This run uses the IHP SG13G2 PDK with a modified .lib file. The gates' delay, capacitance and power values were changed, so the results differ from those of the original IHP SG13G2. The other PDK files (.lef, .gds, wire RC) are unchanged.

**src/rtl/fetch_stage.sv**
```systemverilog
// Fetch stage of the RV64 single-cycle CPU: owns the PC, registers each fetched word
// for the decoder, and handles stall, redirect, misaligned-target fault and EBREAK halt.
module fetch_stage #(
    parameter logic [63:0] RESET_PC    = 64'h0,
    parameter logic [31:0] EBREAK_WORD = 32'h00100073,
    parameter logic [31:0] NOP_WORD    = 32'h00000013
) (
    input  logic        clk,
    input  logic        reset_n,
    output logic [63:0] pc,
    input  logic [31:0] instruction,
    input  logic        stall,
    input  logic        redirect_valid,
    input  logic [63:0] redirect_target,
    input  logic        resume,
    output logic        fetch_valid,
    output logic [63:0] fetch_pc,
    output logic [31:0] fetch_instruction,
    output logic [63:0] fetch_pc_plus4,
    output logic        misaligned_fault,
    output logic        halted,
    output logic [31:0] fetch_count
);

    typedef enum logic [1:0] {
        ST_START = 2'd0,
        ST_RUN   = 2'd1,
        ST_HALT  = 2'd2
    } state_t;

    state_t      r_state;
    state_t      w_state_next;

    logic [63:0] r_pc;
    logic        r_fetch_valid;
    logic [63:0] r_fetch_pc;
    logic [31:0] r_fetch_instruction;
    logic [63:0] r_fetch_pc_plus4;
    logic        r_misaligned_fault;
    logic [31:0] r_fetch_count;

    logic [63:0] w_pc_plus4;
    logic        w_target_aligned;
    logic        w_is_ebreak;
    logic        w_capture;
    logic        w_take_redirect;
    logic        w_set_fault;
    logic        w_clr_fault;
    logic        w_clr_valid;

    assign w_pc_plus4       = r_pc + 64'd4;
    assign w_target_aligned = (redirect_target[1:0] == 2'b00);
    assign w_is_ebreak      = (instruction == EBREAK_WORD);

    // NOTE: non-blocking assignments for all registered state so every flop
    // samples the pre-edge values regardless of statement order.
    always_ff @(posedge clk or negedge reset_n) begin
        if (!reset_n) begin
            r_state <= ST_START;
        end else begin
            r_state <= w_state_next;
        end
    end

    // NOTE: every signal gets a default before the case so no path leaves one
    // unassigned, which would otherwise infer a latch.
    always_comb begin
        w_state_next    = r_state;
        w_capture       = 1'b0;
        w_take_redirect = 1'b0;
        w_set_fault     = 1'b0;
        w_clr_fault     = 1'b0;
        w_clr_valid     = 1'b0;

        unique case (r_state)
            ST_START: begin
                w_state_next = ST_RUN;
            end

            ST_RUN: begin
                if (redirect_valid) begin
                    w_clr_valid = 1'b1;
                    if (w_target_aligned) begin
                        w_take_redirect = 1'b1;
                    end else begin
                        w_set_fault  = 1'b1;
                        w_state_next = ST_HALT;
                    end
                end else if (!stall) begin
                    // An EBREAK word is still delivered once before fetch stops.
                    w_capture = 1'b1;
                    if (w_is_ebreak) begin
                        w_state_next = ST_HALT;
                    end
                end
            end

            ST_HALT: begin
                if (!stall) begin
                    w_clr_valid = 1'b1;
                end
                if (resume) begin
                    w_clr_fault  = 1'b1;
                    w_state_next = ST_RUN;
                end
            end

            default: begin
                w_state_next = ST_START;
            end
        endcase
    end

    always_ff @(posedge clk or negedge reset_n) begin
        if (!reset_n) begin
            r_pc <= RESET_PC;
        end else if (w_take_redirect) begin
            r_pc <= redirect_target;
        end else if (w_capture) begin
            r_pc <= w_pc_plus4;
        end
    end

    always_ff @(posedge clk or negedge reset_n) begin
        if (!reset_n) begin
            r_fetch_pc          <= 64'h0;
            r_fetch_instruction <= NOP_WORD;
            r_fetch_pc_plus4    <= 64'd4;
            r_fetch_count       <= 32'h0;
        end else if (w_capture) begin
            r_fetch_pc          <= r_pc;
            r_fetch_instruction <= instruction;
            r_fetch_pc_plus4    <= w_pc_plus4;
            r_fetch_count       <= r_fetch_count + 32'd1;
        end
    end

    always_ff @(posedge clk or negedge reset_n) begin
        if (!reset_n) begin
            r_fetch_valid <= 1'b0;
        end else if (w_capture) begin
            r_fetch_valid <= 1'b1;
        end else if (w_clr_valid) begin
            r_fetch_valid <= 1'b0;
        end
    end

    // Sticky until an explicit resume out of HALT.
    always_ff @(posedge clk or negedge reset_n) begin
        if (!reset_n) begin
            r_misaligned_fault <= 1'b0;
        end else if (w_set_fault) begin
            r_misaligned_fault <= 1'b1;
        end else if (w_clr_fault) begin
            r_misaligned_fault <= 1'b0;
        end
    end

    assign pc                = r_pc;
    assign fetch_valid       = r_fetch_valid;
    assign fetch_pc          = r_fetch_pc;
    assign fetch_instruction = r_fetch_instruction;
    assign fetch_pc_plus4    = r_fetch_pc_plus4;
    assign misaligned_fault  = r_misaligned_fault;
    assign halted            = (r_state == ST_HALT);
    assign fetch_count       = r_fetch_count;

endmodule

```
**config.mk**
```make
export PLATFORM = ihp-sg13g2
export DESIGN_NAME = fetch_stage
export DESIGN_NICKNAME = d
export VERILOG_FILES = /design/src/rtl/fetch_stage.sv
export SDC_FILE = /design/constraint.sdc
export NUM_CORES = 1
export LEC_CHECK = 0
export ABC_CLOCK_PERIOD_IN_PS = 1700
export BUFFER_PORTS_ARGS = -buffer_cell sg13g2_buf_4
export CAP_MARGIN = 15
export CORE_UTILIZATION = 53
export CTS_CLUSTER_SIZE = 6
export DETAILED_ROUTE_END_ITERATION = 7
export LIB_FILES = /design/modified/sg13g2_stdcell_typ_1p20V_25C.lib
export PLACE_DENSITY = 0.84
export RECOVER_POWER = 50
export SYNTH_ARGS = -nofsm -noshare
export SYNTH_HDL_FRONTEND = slang
export SYNTH_SLANG_ARGS = --single-unit
```
**constraint.sdc**
```tcl
create_clock -name clk -period 1.7 [get_ports clk]
set_input_delay 0 -clock clk [delete_from_list [all_inputs] [get_ports clk]]
set_output_delay 0 -clock clk [all_outputs]
set_load 0.05 [all_outputs]
```
**ihp-sg13g2_excerpts/config.mk**
```make
# Some lines of ihp-sg13g2/config.mk
# The design's config.mk overrides what is set with ?=.
export DONT_USE_CELLS += \
sg13g2_lgcp_1 \
sg13g2_sighold \
sg13g2_slgcp_1 \
sg13g2_dfrbp_2
export MIN_ROUTING_LAYER    ?= Metal2
export MAX_ROUTING_LAYER    ?= Metal5
```
**ihp-sg13g2_excerpts/tech.lef**
```lef
# Some lines of ihp-sg13g2/lef/sg13g2_tech.lef
LAYER Metal2
  TYPE ROUTING ;
  DIRECTION VERTICAL ;
  PITCH 0.48 ;
  WIDTH 0.20 ;
END Metal2
LAYER Metal3
  TYPE ROUTING ;
  DIRECTION HORIZONTAL ;
  PITCH 0.42 ;
  WIDTH 0.20 ;
END Metal3
LAYER Metal4
  TYPE ROUTING ;
  DIRECTION VERTICAL ;
  PITCH 0.48 ;
  WIDTH 0.20 ;
END Metal4
LAYER Metal5
  TYPE ROUTING ;
  DIRECTION HORIZONTAL ;
  PITCH 0.42 ;
  WIDTH 0.20 ;
END Metal5
# Some lines of ihp-sg13g2/lef/sg13g2_stdcell.lef
SITE CoreSite
  CLASS CORE ;
  SIZE 0.48 BY 3.78 ;
END CoreSite
```
**ihp-sg13g2_excerpts/setRC.tcl**
```tcl
# Some lines of ihp-sg13g2/setRC.tcl
# kohm/um and pF/um, for estimates until the routed wires are extracted.
set_layer_rc -layer Metal2 -resistance 2.53519E-03 -capacitance 1.69121E-04
set_layer_rc -layer Metal3 -resistance 1.54329E-03 -capacitance 1.82832E-04
set_layer_rc -layer Metal4 -resistance 6.31424E-04 -capacitance 1.66454E-04
set_layer_rc -layer Metal5 -resistance 6.84051E-04 -capacitance 8.57431E-05
set_wire_rc -signal -resistance 2.07259E-03 -capacitance 1.73072E-04
set_wire_rc -clock -resistance 2.48603E-03 -capacitance 1.44812E-04
```
**ihp-sg13g2_excerpts/modified/cells.lib**
```liberty
/* modified .lib: these are not the original PDK's values */
/* An excerpt, not the whole library; the values are the modified ones that the flow read. It holds,
   for a selection of cell families, the type with the most total area after synthesis (run 1). It
   also covers part of the worst setup path after synthesis (run 1). Some of that path's arcs have
   their delay table, with only the index points near the path's slews and loads. Where several
   tables fit an arc's edges, the slowest sets its delay; tables that set no delay on this path are
   left out. Further tables are examples, with their first few index points only. Everything else is
   left out. */
/* /design/modified/sg13g2_stdcell_typ_1p20V_25C.lib (modified) */
library (sg13g2_stdcell_typ_1p20V_25C) {
  delay_model : table_lookup;
  capacitive_load_unit (1,pf);
  leakage_power_unit : "1pW";
  time_unit : "1ns";
  voltage_unit : "1V";
  nom_voltage : 1.2;
  power_lut_template (POWER_7x7ds1) {
    variable_1 : input_transition_time;
    variable_2 : total_output_net_capacitance;
  }
  lu_table_template (TIMING_DELAY_7x7ds1) {
    variable_1 : input_net_transition;
    variable_2 : total_output_net_capacitance;
  }
  power_lut_template (passive_POWER_7x1ds1) {
    variable_1 : input_transition_time;
  }
  cell (sg13g2_a22oi_1) {
    area : 10.8486;
    cell_leakage_power : 55.546;
    pin (Y) {
      direction : "output";
      function : "!((A1*A2)+(B1*B2))";
      timing () {
        related_pin : "A1";
        timing_sense : negative_unate;
        timing_type : combinational;
        cell_rise (TIMING_DELAY_7x7ds1) {
          index_1 ("0.0186, 0.0966, 0.174");
          index_2 ("0.001, 0.0234");
          values ( \
            "0.0421787, 0.144729", \
            "0.0639818, 0.170708", \
            "0.0769474, 0.192332" \
          );
        }
      }
    }
    pin (A1) {
      direction : "input";
      capacitance : 0.00279325;
    }
    pin (A2) {
      direction : "input";
      capacitance : 0.00278612;
    }
    pin (B1) {
      direction : "input";
      capacitance : 0.00273408;
    }
    pin (B2) {
      direction : "input";
      capacitance : 0.00271385;
    }
  }
  cell (sg13g2_and2_1) {
    area : 9.072;
    cell_leakage_power : 79.8138;
    pin (X) {
      direction : "output";
      function : "(A*B)";
      timing () {
        related_pin : "A";
        timing_sense : positive_unate;
        timing_type : combinational;
        cell_rise (TIMING_DELAY_7x7ds1) {
          index_1 ("0.0186, 0.0966");
          index_2 ("0.001, 0.0234, 0.039");
          values ( \
            "0.0669605, 0.136433, 0.180573", \
            "0.0994721, 0.169927, 0.213991" \
          );
        }
      }
    }
    pin (A) {
      direction : "input";
      capacitance : 0.00266969;
    }
    pin (B) {
      direction : "input";
      capacitance : 0.00266293;
    }
  }
  cell (sg13g2_and4_1) {
    area : 14.5152;
    pin (X) {
      direction : "output";
      function : "(A*B*C*D)";
      timing () {
        related_pin : "C";
        timing_sense : positive_unate;
        timing_type : combinational;
        cell_rise (TIMING_DELAY_7x7ds1) {
          index_1 ("0.0186, 0.0966");
          index_2 ("0.001, 0.0234, 0.039");
          values ( \
            "0.137034, 0.221081, 0.266652", \
            "0.165625, 0.249964, 0.295857" \
          );
        }
      }
    }
    pin (A) {
      direction : "input";
      capacitance : 0.00248826;
    }
    pin (B) {
      direction : "input";
      capacitance : 0.00262058;
    }
    pin (C) {
      direction : "input";
      capacitance : 0.00261575;
    }
    pin (D) {
      direction : "input";
      capacitance : 0.00262411;
    }
  }
  cell (sg13g2_buf_1) {
    area : 7.2576;
    cell_leakage_power : 94.8726;
    pin (X) {
      direction : "output";
      function : "A";
    }
    pin (A) {
      direction : "input";
      capacitance : 0.00208232;
    }
  }
  cell (sg13g2_buf_8) {
    area : 23.5872;
    pin (X) {
      direction : "output";
      function : "A";
      timing () {
        related_pin : "A";
        timing_sense : positive_unate;
        timing_type : combinational;
        cell_rise (TIMING_DELAY_7x7ds1) {
          index_1 ("0.0186, 0.0966");
          index_2 ("0.001, 0.1872");
          values ( \
            "0.0581052, 0.133859", \
            "0.0974256, 0.174403" \
          );
        }
      }
    }
    pin (A) {
      direction : "input";
      capacitance : 0.00788052;
    }
  }
  cell (sg13g2_dfrbpq_1) {
    area : 48.9888;
    cell_leakage_power : 260.363;
    pin (Q) {
      direction : "output";
      function : "IQ";
      timing () {
        related_pin : "CLK";
        timing_sense : non_unate;
        timing_type : rising_edge;
        cell_rise (TIMING_DELAY_7x7ds1) {
          index_1 ("0.0186, 0.0966");
          index_2 ("0.0234, 0.039, 0.0648");
          values ( \
            "0.181676, 0.217195, 0.276128", \
            "0.212956, 0.24857, 0.30721" \
          );
        }
      }
    }
    pin (CLK) {
      direction : "input";
      capacitance : 0.00268659;
      internal_power () {
        rise_power (passive_POWER_7x1ds1) {
          index_1 ("0.0186, 0.0966, 0.174");
          values ( \
            "0.00729089, 0.00703593, 0.00705335" \
          );
        }
      }
    }
    pin (D) {
      direction : "input";
      capacitance : 0.00137703;
    }
    pin (RESET_B) {
      direction : "input";
      capacitance : 0.00493406;
    }
    ff (IQ,IQN) {
      clear : "RESET_B'";
      clocked_on : "CLK";
      next_state : "D";
    }
  }
  cell (sg13g2_inv_1) {
    area : 5.4432;
    cell_leakage_power : 24.5712;
    pin (Y) {
      direction : "output";
      function : "!(A)";
      timing () {
        related_pin : "A";
        timing_sense : negative_unate;
        timing_type : combinational;
        cell_rise (TIMING_DELAY_7x7ds1) {
          index_1 ("0.0186, 0.0966, 0.174");
          index_2 ("0.001, 0.0234, 0.039");
          values ( \
            "0.013984, 0.0577299, 0.0871332", \
            "0.0270867, 0.0866177, 0.117193", \
            "0.0336323, 0.1095, 0.143641" \
          );
        }
      }
    }
    pin (A) {
      direction : "input";
      capacitance : 0.0030395;
    }
  }
  cell (sg13g2_mux2_1) {
    area : 18.144;
    cell_leakage_power : 125.633;
    pin (X) {
      direction : "output";
      function : "(!S*A0)+(S*A1)";
      timing () {
        related_pin : "A0";
        timing_sense : positive_unate;
        timing_type : combinational;
        cell_rise (TIMING_DELAY_7x7ds1) {
          index_1 ("0.0186, 0.0966, 0.174");
          index_2 ("0.001, 0.0234, 0.039");
          values ( \
            "0.0762072, 0.144328, 0.187146", \
            "0.110464, 0.178905, 0.221816", \
            "0.133775, 0.203078, 0.246127" \
          );
        }
      }
      internal_power () {
        related_pin : "S";
        rise_power (POWER_7x7ds1) {
          index_1 ("0.0186, 0.0966, 0.174");
          index_2 ("0.001, 0.0234");
          values ( \
            "0.00671681, 0.00699845", \
            "0.00664922, 0.00691658", \
            "0.00662613, 0.0068411" \
          );
        }
      }
    }
    pin (A0) {
      direction : "input";
      capacitance : 0.00261372;
    }
    pin (A1) {
      direction : "input";
      capacitance : 0.00271153;
    }
    pin (S) {
      direction : "input";
      capacitance : 0.00474729;
    }
  }
  cell (sg13g2_nand2_1) {
    area : 7.2576;
    cell_leakage_power : 37.373;
    pin (Y) {
      direction : "output";
      function : "!(A*B)";
    }
    pin (A) {
      direction : "input";
      capacitance : 0.00349198;
    }
    pin (B) {
      direction : "input";
      capacitance : 0.00360353;
    }
  }
  cell (sg13g2_nand4_1) {
    area : 10.8864;
    pin (Y) {
      direction : "output";
      function : "!(A*B*C*D)";
      timing () {
        related_pin : "B";
        timing_sense : negative_unate;
        timing_type : combinational;
        cell_fall (TIMING_DELAY_7x7ds1) {
          index_1 ("0.0186, 0.0966");
          index_2 ("0.001, 0.0234");
          values ( \
            "0.0662376, 0.231754", \
            "0.0903072, 0.261539" \
          );
        }
      }
    }
    pin (A) {
      direction : "input";
      capacitance : 0.00347395;
    }
    pin (B) {
      direction : "input";
      capacitance : 0.00364251;
    }
    pin (C) {
      direction : "input";
      capacitance : 0.00366517;
    }
    pin (D) {
      direction : "input";
      capacitance : 0.0036292;
    }
  }
  cell (sg13g2_nor2_1) {
    area : 7.2576;
    cell_leakage_power : 46.4372;
    pin (Y) {
      direction : "output";
      function : "!(A+B)";
      timing () {
        related_pin : "A";
        timing_sense : negative_unate;
        timing_type : combinational;
        cell_rise (TIMING_DELAY_7x7ds1) {
          index_1 ("0.0186, 0.0966, 0.174");
          index_2 ("0.001, 0.0234");
          values ( \
            "0.0255882, 0.105479", \
            "0.0400225, 0.124464", \
            "0.0478655, 0.14103" \
          );
        }
      }
    }
    pin (A) {
      direction : "input";
      capacitance : 0.00282783;
    }
    pin (B) {
      direction : "input";
      capacitance : 0.00271473;
    }
  }
  cell (sg13g2_o21ai_1) {
    area : 9.072;
    cell_leakage_power : 72.1848;
    pin (Y) {
      direction : "output";
      function : "!((A1+A2)*B1)";
      timing () {
        related_pin : "A2";
        timing_sense : negative_unate;
        timing_type : combinational;
        cell_rise (TIMING_DELAY_7x7ds1) {
          index_1 ("0.0186, 0.0966, 0.174");
          index_2 ("0.001, 0.0234, 0.039");
          values ( \
            "0.039769, 0.147128, 0.22014", \
            "0.0597702, 0.171355, 0.244607", \
            "0.0738086, 0.195021, 0.268571" \
          );
        }
      }
      internal_power () {
        related_pin : "B1";
        rise_power (POWER_7x7ds1) {
          index_1 ("0.0186, 0.0966, 0.174");
          index_2 ("0.001, 0.0234");
          values ( \
            "0.00155353, 0.00202463", \
            "0.00141284, 0.00180812", \
            "0.00154886, 0.00167542" \
          );
        }
      }
    }
    pin (A1) {
      direction : "input";
      capacitance : 0.00310183;
    }
    pin (A2) {
      direction : "input";
      capacitance : 0.00307335;
    }
    pin (B1) {
      direction : "input";
      capacitance : 0.00295286;
    }
  }
  cell (sg13g2_or3_1) {
    area : 12.7008;
    cell_leakage_power : 69.4961;
    pin (X) {
      direction : "output";
      function : "(A+B+C)";
      timing () {
        related_pin : "A";
        timing_sense : positive_unate;
        timing_type : combinational;
        cell_rise (TIMING_DELAY_7x7ds1) {
          index_1 ("0.0186, 0.0966, 0.174");
          index_2 ("0.001, 0.0234");
          values ( \
            "0.0445439, 0.0912159", \
            "0.072755, 0.119699", \
            "0.0919349, 0.139633" \
          );
        }
      }
    }
    pin (A) {
      direction : "input";
      capacitance : 0.00230886;
    }
    pin (B) {
      direction : "input";
      capacitance : 0.00224959;
    }
    pin (C) {
      direction : "input";
      capacitance : 0.00213874;
    }
  }
  cell (sg13g2_tielo) {
    area : 7.2576;
    cell_leakage_power : 28.3455;
    pin (L_LO) {
      direction : "output";
      function : "0";
    }
  }
  cell (sg13g2_xnor2_1) {
    area : 14.5152;
    cell_leakage_power : 97.3835;
    pin (Y) {
      direction : "output";
      function : "!(A^B)";
    }
    pin (A) {
      direction : "input";
      capacitance : 0.0062964;
    }
    pin (B) {
      direction : "input";
      capacitance : 0.00569891;
    }
  }
  cell (sg13g2_xor2_1) {
    area : 14.5152;
    pin (X) {
      direction : "output";
      function : "(A^B)";
      timing () {
        related_pin : "B";
        timing_sense : positive_unate;
        timing_type : combinational;
        when : "!A";
        cell_fall (TIMING_DELAY_7x7ds1) {
          index_1 ("0.0186, 0.0966, 0.174");
          index_2 ("0.001, 0.0234");
          values ( \
            "0.075297, 0.131945", \
            "0.104326, 0.162317", \
            "0.124093, 0.183543" \
          );
        }
      }
    }
    pin (A) {
      direction : "input";
      capacitance : 0.0064347;
    }
    pin (B) {
      direction : "input";
      capacitance : 0.00575188;
    }
  }
}
```
(results with the modified .lib)
# Use of the excerpt's cells after synthesis (run 1)
# synth_cells_by_type
lib_cell,count,total_area_um2
dfrbpq_1,254,12443.2
mux2_1,82,1487.8
o21ai_1,132,1197.5
nand2_1,122,885.4
xnor2_1,47,682.2
xor2_1,47,682.2
buf_1,83,602.4
a22oi_1,44,477.3
nand4_1,30,326.6
nor2_1,39,283.0
and2_1,24,217.7
buf_8,9,212.3
and4_1,12,174.2
inv_1,18,98.0
or3_1,5,63.5
tielo,1,7.3
types not in the excerpt (16),148,1545.9
total,1097,21386.5

# Cell delays on the worst setup path before layout (run 1)
# Ideal clock, no wire load.
# synth_path_start
kind,register to register
launch_clk_at_ns,0.0000
# synth_arcs
lib_cell,arc,edge_in_out,input_transition_ns,output_load_pF,arc_delay_ns
dfrbpq_1,CLK -> Q,rise -> rise,0.0000,0.0536,0.2430
buf_4,A -> X,rise -> rise,0.1836,0.0299,0.1764
and4_1,C -> X,rise -> rise,0.0553,0.0102,0.1850
and4_1,D -> X,rise -> rise,0.0672,0.0088,0.1880
and2_1,A -> X,rise -> rise,0.0626,0.0080,0.1072
buf_8,A -> X,rise -> rise,0.0474,0.0225,0.0814
buf_4,A -> X,rise -> rise,0.0271,0.0361,0.1083
nand4_1,B -> Y,rise -> fall,0.0548,0.0057,0.1124
xor2_1,B -> X,fall -> fall,0.0957,0.0058,0.1164
o21ai_1,A2 -> Y,fall -> rise,0.0721,0.0014,0.0553
# synth_capture
arrival_ns,1.3735
required_ns,1.5998
path_slack_ns,0.2263

(results with the modified .lib)
==> results of run 1 <==
==> sequential cells by signal, indices dropped and copies added (netlist names) <==
signal / flops
fetch_count: 32
fetch_instruction: 32
fetch_pc: 62
fetch_pc_plus4: 62
fetch_valid: 1
misaligned_fault: 1
pc: 62
r_state: 2
==> repair_timing <==
item | in CTS | in global routing
endpoints found under the hold margin | 99 | 0
hold buffers | 101 | 0
endpoints found under the setup margin | 0 | 0
==> Yosys cell counts (12+ instances only) <==
library cell	count	area, µm²
inv_1	18	98.0
and4_1	12	174
dfrbpq_1	254	12400
nand4_1	30	327
and3_1	15	191
a21oi_1	21	191
nand2_1	122	885
mux2_1	82	1490
and2_1	24	218
a22oi_1	44	477
o21ai_1	132	1200
nand3_1	35	318
buf_2	24	218
xnor2_1	47	682
nor2_1	39	283
xor2_1	47	682
buf_1	83	602
==> cells by family (layout without fill, tap and decap cells) <==
| family | after synthesis | count (layout) | synth area share [%] |
|---|---|---|---|
| multiplexers | 82 | 82 | 6.96 |
| XOR/XNOR | 94 | 94 | 6.38 |
| AND/OR/NAND/NOR | 318 | 318 | 13.4 |
| other | 1 | 6 | 0.0339 |
| buffers and inverters | 141 | 678 | 5.76 |
| flip-flops | 254 | 254 | 58.2 |
| AO/OA/AOI/OAI | 207 | 207 | 9.33 |
==> cells in the final DEF (no fill, tap or decap), drive strengths merged <==
cell type      n
buf          558
dfrbpq       254
o21ai        132
nand2        122
dlygate4sd3  101
mux2          82
xor2          47
xnor2         47
a22oi         44
nor2          39
nand3         35
nand4         30
and2          24
a21oi         21
inv           19
and3          15
and4          12
nor4          10
nor2b          9
a21o           8
nor3           8
nand2b         7
tielo          6
or3            5
a221oi         2
or4            1
or2            1
==> worst reg2reg max path, delay by kind of cell, from the launching register on <==
| kind | cells | stage delay [ps] |
|---|---|---|
| buffers and inverters | 1 | 190 |
| AO/OA/AOI/OAI | 1 | 90 |
| XOR/XNOR | 1 | 130 |
| AND/OR/NAND/NOR | 4 | 850 |
| flip-flops | 1 | 210 |
==> power breakdown <==
group	total, W	internal, W	switching [W]
Clock	0.00566	0.00375	0.00191
Combinational	0.00843	0.00203	0.00640
Sequential	0.00898	0.00757	0.00140
==> final timing paths <==
path                                           startpoint                             end  slack, ps  depth (start not counted)
min reg2reg                fetch_pc_plus4[50]$_DFFE_PN0P_  fetch_pc_plus4[50]$_DFFE_PN0P_        220                          2
min in group asynchronous                         reset_n     fetch_count[26]$_DFFE_PN0P_        430                          2
min                                    redirect_target[0]          r_state[1]$_DFFE_PN0P_         40                          5
max reg2reg                            pc[16]$_DFFE_PN0P_              pc[55]$_DFFE_PN0P_        120                          7
max in group asynchronous                         reset_n      fetch_count[8]$_DFFE_PN0P_        400                          5
max                                    pc[16]$_DFFE_PN0P_              pc[55]$_DFFE_PN0P_        120                          7
==> area by class of cell <==
cell class                 instances  area share (%)
sequential                       254            43.3
multi-input combinational        701            26.8
timing repair buffer             602            21.1
clock buffer                      57            8.31
inverter                          18           0.341
tie                                6           0.151
clock inverter                     1          0.0379
==> per-stage QoR <==
step / instances / hold WS, ps / total power (W)
3_5_place_dp: 1480 / 138 / 0.0184
3_3_place_gp: 1480 / 136 / 0.0182
5_1_grt: 1639 / 24.5 / 0.0239
6_report: 1639 / 41.2 / 0.0231
2_1_floorplan: 1102 / 58.6 / 0.0146
4_1_cts: 1639 / 6.81 / 0.0242
==> routing by layer <==
layer   vias to the layer above  wire length (µm)  global-route usage, %
Metal1                     5040                 -                      -
Metal2                     5216             30900                   35.1
Metal3                      409             24500                   19.8
Metal4                        0              2910                  0.547
Metal5                        -                 0                      0
==> flow_summary.ini, run 1 <==
[status]
status = complete, no violations

[clock_tree]
cts_root_buffer = buf_8
cts_tree = done
clockBufferDepth = 3
clk_latency_ps = 320
clkTransAtPathRegs_ps = 20
cts_setup_buffers = 0
cts_buffers = 52
cts.sinks = 254
cts_resized = 0
htreeDepth = 3

[cells_and_area]
fin_area_um2 = 28800
fin_util_pct = 73.1
n_fill_cell = 1541
synthToLayoutAreaGrowth_pct = 34.5
seqCellArea_um2 = 12400
final_nets = 1736
multi_input_area_um2 = 7710
drive_gt1_share_pct = 10.6
diodes = 0

[place]
gp_congestion = 0.602
placed_area_um2 = 26500
port_buffers = 353
post-place-ws_ps = 148
dpl.hpwl_mm = 41.4

[sta]
fin_ws_ps = 119
drv_slew = 0
drv_fanout = 0
rsz0062_at_grt = no
max_freq_mhz = 632
max_slew_margin_pct = 86.7
setup_viol = 0
finalHoldViolations = 0
fin_skew_ps = 9.81
fin_crit_sh_pct = 93.0
tightest_slew_ps = 334
fin_tns_setup_ps = 0
period_needed_ps = 1580

[synthesis]
ys_ff_latch = 254
synth_cell_types = 32
syn_area_um2 = 21400
yosysWarnings = 1
syn_inst = 1097
ys.flop_type = dfrbpq_1
avgSynthCellArea_um2 = 19.5
seq_area_frac_synth_pct = 58.2

[setup_path]
worst_ep_required_time_ps = 1910
worstPathArrival_ps = 1790
cp_top_family = simple AND/OR/NAND/NOR gates
crit_path_end_kind = flop
worst-path-buf-inv = 1
crit_path_cell_trace = and4_1 -> and4_1 -> and2_1 -> buf_1 -> nand4_1 -> xor2_1 -> o21ai_1
startpoint_type = flop
slowest_stage = and4_1
crit_fanout = 8
critPathMostFrequentCell = and4_1
slowest_delay_ps = 250
critPathKind = reg2reg

[global_routing]
grt_pass1_wl_mm = 85.6
antenna_found_initial = 0
track_usage_pct = 13.5
grt-ovfl-total = 0
grt_pass1_vias = 10600
grt_max_degree = 9

[floorplanning]
rows = 52
core_area_um2 = 39300
dieArea_um2 = 55600
start_util_pct = 54.4
nWellTaps = 0
ios = 360
die_y_um = 236
die_x_um = 236

[detailed_routing]
drt_iter0_markers = 769
drc = 0
avgViaCountPerCell = 6.51
num_vias = 10700
ant_nets = 0
wl_per_cell_um = 35.6
drt-total-wl_mm = 58.3
drt_first_pass_iters = 6

[power]
p_leak_nw = 536
ir_worst_vdd_uv = 14500
power_density_nw_per_um2 = 802

[flow_run]
cap_violations = 0

[hold_path]
min_path_type = in2reg
(Power assumes the default switching activity.)
==> run 2, diff against run 1 <==
--- a/config.mk
+++ b/config.mk
@@ -5,11 +5,11 @@
 export SDC_FILE = /design/constraint.sdc
 export NUM_CORES = 1
 export LEC_CHECK = 0
+export ABC_AREA = 1
 export ABC_CLOCK_PERIOD_IN_PS = 1700
 export BUFFER_PORTS_ARGS = -buffer_cell sg13g2_buf_4
 export CAP_MARGIN = 15
 export CORE_UTILIZATION = 53
-export CTS_CLUSTER_SIZE = 6
 export DETAILED_ROUTE_END_ITERATION = 7
 export LIB_FILES = /design/modified/sg13g2_stdcell_typ_1p20V_25C.lib
 export PLACE_DENSITY = 0.84
(results with the modified .lib)
==> run 2 against run 1 <==
Against the previous run:
- the run now ends with negative setup slack unresolved
- sequential share of layout area shrank 2.3 points
- utilization grew 4.7 points
- area after synthesis shrank 1.7%
- clock skew shrank 2.5 ps
- setup slack lost 270 ps
- first-iteration DRC count grew 30%
- total power shrank 2.1%
- final cell count grew 16%
- wire length grew 4.3%
- sequential power shrank 1%
- register-to-register slack lost 270 ps
- non-clock buffer count grew 49
- critical path type unchanged
- critical endpoint is now pc[44]$_DFFE_PN0P_
==> flow_summary.ini, run 2 <==
[status]
status = complete, but fails checks
violations = negative setup slack

[sta]
max_freq_mhz = 539
max_slew_margin_pct = 88.0
finalHoldViolations = 0
fin_ws_ps = -155
drv_slew = 0
tightest_slew_ps = 300
fin_crit_sh_pct = 109
drv_fanout = 0
period_needed_ps = 1850
holdWs_ps = 102
rsz0062_at_grt = yes
setup_viol = 53
fin_skew_ps = 7.29

[clock_tree]
clkTransAtPathRegs_ps = 30
cts_root_buffer = buf_8
cts.sinks = 254
htreeDepth = 3
clk_latency_ps = 300
cts_tree = done
clockBufferDepth = 3
cts_buffers = 41

[cells_and_area]
multi_input_area_um2 = 7110
final_cell_mix = 284 x buf_1, 265 x inv_1, 247 x buf_4, 246 x dfrbpq_1, 181 x nor2_1
n_fill_cell = 1414
fin_area_um2 = 30400
drive_gt1_share_pct = 23.5
diodes = 0
final_common_cell = buf_1
final_nets = 1997
synthToLayoutAreaGrowth_pct = 44.6
seqCellArea_um2 = 12500

[floorplanning]
ios = 360
die_x_um = 234
start_util_pct = 53.8
nWellTaps = 0
core_area_um2 = 39100
die_y_um = 234
rows = 52
dieArea_um2 = 54800

[global_routing]
antenna_found_initial = 0
metal2_usage_pct = 36.8
grt.busiest_layer = Metal2
grt_pass1_vias = 11500
grt-ovfl-total = 0
grt_pass1_wl_mm = 89.3
track_usage_pct = 14.1
metal3_usage_pct = 20.3
grt_use_metal4_pct = 1.33
grt_max_degree = 9

[power]
p_sw_w = 0.00980
ir_worst_vdd_uv = 11300
p_leak_nw = 490
total_power_w = 0.0226
seqPwrFrac_pct = 39.2
p_clk_share_pct = 18.9
p_int_w = 0.0128
power_density_nw_per_um2 = 743
power_switching_share_pct = 43.4
p_comb_share_pct = 41.9

[synthesis]
ys.flop_type = dfrbpq_1
syn_inst = 1255
syn_area_um2 = 21000
ys_ff_latch = 254
synth_top_area_share_pct = 59.2
synth_cell_types = 30
synth_common_cells = 275 x inv_1, 254 x dfrbpq_1, 198 x nor2_1
seq_area_frac_synth_pct = 59.2
yosysWarnings = 1
avgSynthCellArea_um2 = 16.8
synth.most_common_cell = inv_1
yosys.area.top_type = dfrbpq_1
synth_top_cells_by_area = dfrbpq_1 59%, inv_1 7.1%, nor2_1 6.8%, a21oi_1 6.2%, nor3_1 3.4%

[setup_path]
crit_path_end_kind = flop
worstPathArrival_ps = 2050
critPathKind = reg2reg
crit_fanout = 3
worst_ep_required_time_ps = 1900
startpoint_type = flop

[detailed_routing]
avgViaCountPerCell = 6.09
num_vias = 11500
drt_first_pass_iters = 5
wl_per_cell_um = 32.1
ant_nets = 0
drt-total-wl_mm = 60.8
drt_iter0_markers = 1001
drc = 0

[flow_run]
cap_violations = 0

[hold_path]
min_path_type = in2reg

[place]
port_buffers = 353
gp_congestion = 0.567
dpl.hpwl_mm = 43.6
post-place-ws_ps = -103
placed_area_um2 = 27000
## run 2: cell count changes in the layout (fill, tap and decap cells not counted), moves of 30 or more
cell,change
mux2_1,-50
inv_1,+247
buf_4,+140
nand2_1,-103
xor2_1,-47
nor2_1,+142
nor3_2,+32
a221oi_1,+37
a22oi_1,-30
nor3_1,+40
a21oi_1,+108
nand3_1,-30
o21ai_1,-130
buf_1,-107
## run 2: metrics by stage
| stage | utilization, % | setup TNS [ps] | instances |
|---|---|---|---|
| finish | 77.8 | -2870 | 1895 |
| global route | 77.8 | -11510 | 1895 |
| CTS | 78.8 | -747 | 1876 |
| detailed placement | 69.1 | -2920 | 1714 |
| global placement | 69.0 | -782 | 1713 |
| floorplan | - | -2000 | 1260 |
## run 2: final timing paths
check	to	startpoint	cells past startpoint	slack, ps
setup / recovery	pc[44]$_DFFE_PN0P_	pc[3]$_DFFE_PN0P_	22	-150
hold / removal	pc[3]$_DFFE_PN0P_	redirect_target[0]	6	100
setup reg to reg	pc[44]$_DFFE_PN0P_	pc[3]$_DFFE_PN0P_	22	-150
hold reg to reg	fetch_pc[37]$_DFFE_PN0P_	fetch_pc[37]$_DFFE_PN0P_	2	220
max in group asynchronous	pc[52]$_DFFE_PN0P_	reset_n	4	810
min in group asynchronous	fetch_pc_plus4[8]$_DFFE_PN0P_	reset_n	2	180
## run 2: kinds of logic (layout without fill, tap and decap cells)
logic type | count (synthesis) | in the layout | synth area share, %
AND/OR/NAND/NOR | 405 | 405 | 16.7
XOR/XNOR | 24 | 24 | 1.66
buffers and inverters | 339 | 974 | 9.88
flip-flops | 254 | 254 | 59.2
other | 1 | 6 | 0.0345
AO/OA/AOI/OAI | 200 | 200 | 9.79
multiplexers | 32 | 32 | 2.76
## run 2: layout make-up
class	instances	share of cell area, %
repair buffers	651	24.8
clock buffers	41	5.47
clock inverters	1	0.0239
inverters	281	5.15
multi-input cells	661	23.4
flip-flops and latches	254	41.0
tie cells	6	0.143
## run 2: what timing repair did
item / in CTS / in global routing
pin swaps: 14 / 21
hold endpoints to repair: 99 / 0
hold buffers: 99 / 0
setup buffers: 21 / 22
endpoints found under the setup margin: 54 / 79
gates resized for setup: 52 / 55
## run 2: metal layers
layer   vias up  share of wire (%)  wire length (µm)
Metal5        -             0.0066                 4
Metal4        6                6.7              4070
Metal3      488                 41             24600
Metal2     5507                 53             32100
Metal1     5542                  -                 -
## run 2: power groups by stage
stage	registers (W)	clock network (W)	logic [W]
after floorplan	0.0122	0	0.00211
after global placement	0.00874	0	0.00943
after detailed placement	0.00881	0	0.00962
after CTS	0.00881	0.00426	0.00988
after global routing	0.00903	0.00449	0.0100
final	0.00885	0.00427	0.00947
## run 2: worst max-delay path: stages, from the launching register on
cell	delay, ps
dfrbpq_2	150
nand2_2	50
nor4_2	100
nand2_2	70
nor3_2	70
inv_2	30
nor4_2	80
inv_2	40
nor4_2	80
inv_2	30
nor4_2	100
inv_2	40
nor4_2	80
inv_2	30
nor4_2	130
buf_2	140
inv_2	20
nor4_2	120
buf_2	150
buf_2	90
nor3_2	20
a221oi_1	100
inv_1	40
==> run 3, diff against run 2 <==
--- a/config.mk
+++ b/config.mk
@@ -14,6 +14,7 @@
 export LIB_FILES = /design/modified/sg13g2_stdcell_typ_1p20V_25C.lib
 export PLACE_DENSITY = 0.84
 export RECOVER_POWER = 50
+export REMOVE_ABC_BUFFERS = 1
 export SYNTH_ARGS = -nofsm -noshare
 export SYNTH_HDL_FRONTEND = slang
 export SYNTH_SLANG_ARGS = --single-unit
(results with the modified .lib)
==> run 3 against run 2 <==
Against the previous run:
- the flow still finishes with violations (negative setup slack)
- clock skew is 3.5 ps higher
- non-clock buffer count is 39 higher
- clock power hardly changed
- wire length is 1.3% higher
- total power is 2.6% lower
- via count is 3.3% higher
- hold slack worse by 31 ps
- global-route usage is 0.27 points higher
- sequential share of layout area is 1.0 points higher
- largest power group unchanged
- highest routed layer unchanged
==> flow_summary.ini, run 3 (synthesis gave the netlist of run 2 again) <==
[power]
power_density_nw_per_um2 = 742
p_leak_nw = 487
ir_worst_vdd_uv = 22100

[clock_tree]
clockBufferDepth = 3
cts_tree = done
cts_buffers = 41
cts_root_buffer = buf_8
htreeDepth = 3
clk_latency_ps = 300
cts.sinks = 254
clkTransAtPathRegs_ps = 30

[setup_path]
worstPathArrival_ps = 2060
critPathMostFrequentCell = nor4_2
crit_path_cell_trace = nand2_2 -> nor4_2 -> nand2_2 -> nor3_2 -> inv_2 -> nor4_2 -> inv_2 -> nor4_2 -> inv_2 -> nor4_2 -> inv_1 -> nor4_2 -> inv_2 -> nor4_2 -> nand2_2 -> nor4_2 -> buf_8 -> nand2_2 -> nor4_1 -> nor3_2 -> nor2_1 -> inv_1
crit_fanout = 6
critPathKind = reg2reg
crit_path_end_kind = flop
slowest_delay_ps = 160
worst_ep_required_time_ps = 1900
startpoint_type = flop
slowest_stage = dfrbpq_2

[floorplanning]
die_y_um = 234
rows = 52
dieArea_um2 = 54800
nWellTaps = 0
core_area_um2 = 39100
ios = 360
start_util_pct = 53.8
die_x_um = 234

[cells_and_area]
fin_cells = 1934
final_common_cell = buf_1
drive_gt1_share_pct = 16.0
final_nets = 2036
fin_util_pct = 75.9
synthToLayoutAreaGrowth_pct = 41.0
final_cell_mix = 429 x buf_1, 267 x inv_1, 251 x dfrbpq_1, 181 x nor2_1, 140 x a21oi_1
diodes = 0

[sta]
drv_slew = 0
rsz0062_at_grt = yes
tightest_slew_ps = 291
fin_tns_setup_ps = -5370
drv_fanout = 0
finalHoldViolations = 0
max_slew_margin_pct = 88.4
fin_crit_sh_pct = 109
fin_skew_ps = 10.8
setup_viol = 61
fin_ws_ps = -161
period_needed_ps = 1860
holdWs_ps = 71.1
max_freq_mhz = 537

[detailed_routing]
drt-total-wl_mm = 61.6
wl_per_cell_um = 31.8
drt_iter0_markers = 1040
avgViaCountPerCell = 6.17
num_vias = 11900
drt_first_pass_iters = 5
drc = 0
ant_nets = 0

[place]
placed_cells = 1724
dpl.hpwl_mm = 42.1
port_buffers = 353
gp_congestion = 0.560
post-place-ws_ps = -56.8

[global_routing]
antenna_found_initial = 0
grt-ovfl-total = 0
track_usage_pct = 14.4
grt_pass1_vias = 11900
grt_pass1_wl_mm = 91.3
grt_max_degree = 9

[status]
violations = negative setup slack
status = complete, but fails checks

[hold_path]
min_path_type = in2reg

[flow_run]
cap_violations = 0
[run 3: cell type report]
class	count	area, µm²
clock buffers	41	1660
inverters	281	1570
multi-input cells	661	6940
repair buffers	690	6980
flip-flops and latches	254	12400
clock inverters	1	7.26
fillers	1544	9410
tie cells	6	43.5
[run 3: worst paths after layout]
kind,start,to,slack [ps],depth (start not counted)
setup / recovery,pc[2]$_DFFE_PN0P_,fetch_pc_plus4[60]$_DFFE_PN0P_,-160,22
hold / removal,redirect_target[0],pc[32]$_DFFE_PN0P_,70,6
setup reg to reg,pc[2]$_DFFE_PN0P_,fetch_pc_plus4[60]$_DFFE_PN0P_,-160,22
hold reg to reg,fetch_pc[42]$_DFFE_PN0P_,fetch_pc[42]$_DFFE_PN0P_,220,2
max in group asynchronous,reset_n,fetch_instruction[13]$_DFFE_PN0P_,430,5
min in group asynchronous,reset_n,pc[5]$_DFFE_PN0P_,420,2
[run 3: worst max-delay path, delay by kind of cell (launching register included)]
family,cells,cell delay (ps)
buffers and inverters,7,300
flip-flops,1,160
AND/OR/NAND/NOR,15,1300
[run 3: power breakdown]
| part | internal (W) | switching (W) |
|---|---|---|
| clock | 0.00262 | 0.00166 |
| sequential | 0.00756 | 0.00121 |
| combinational | 0.00212 | 0.00683 |
| total | 0.0123 | 0.00970 |
[run 3: stage by stage]
| step | instance area, µm² | total power (W) |
|---|---|---|
| finish | 29600 | 0.0220 |
| global route | 29600 | 0.0230 |
| CTS | 31000 | 0.0229 |
| detailed placement | 26900 | 0.0184 |
| global placement | 26900 | 0.0181 |
| floorplan | 20500 | 0.0142 |
[run 3: what timing repair did]
action                     CTS  global route
hold endpoints to repair   101             0
hold buffers               100             0
setup buffers               81            29
pin swaps                    3            26
resized for setup           18            77
setup endpoints to repair   35           117
[run 3: routing by layer]
metal / share of wire, % / GRT usage [%] / wire (µm)
Metal4: 7.9 / 2.23 / 4870
Metal3: 39 / 19.4 / 23700
Metal2: 53 / 38.2 / 32900
Metal5: 0.068 / 0 / 42
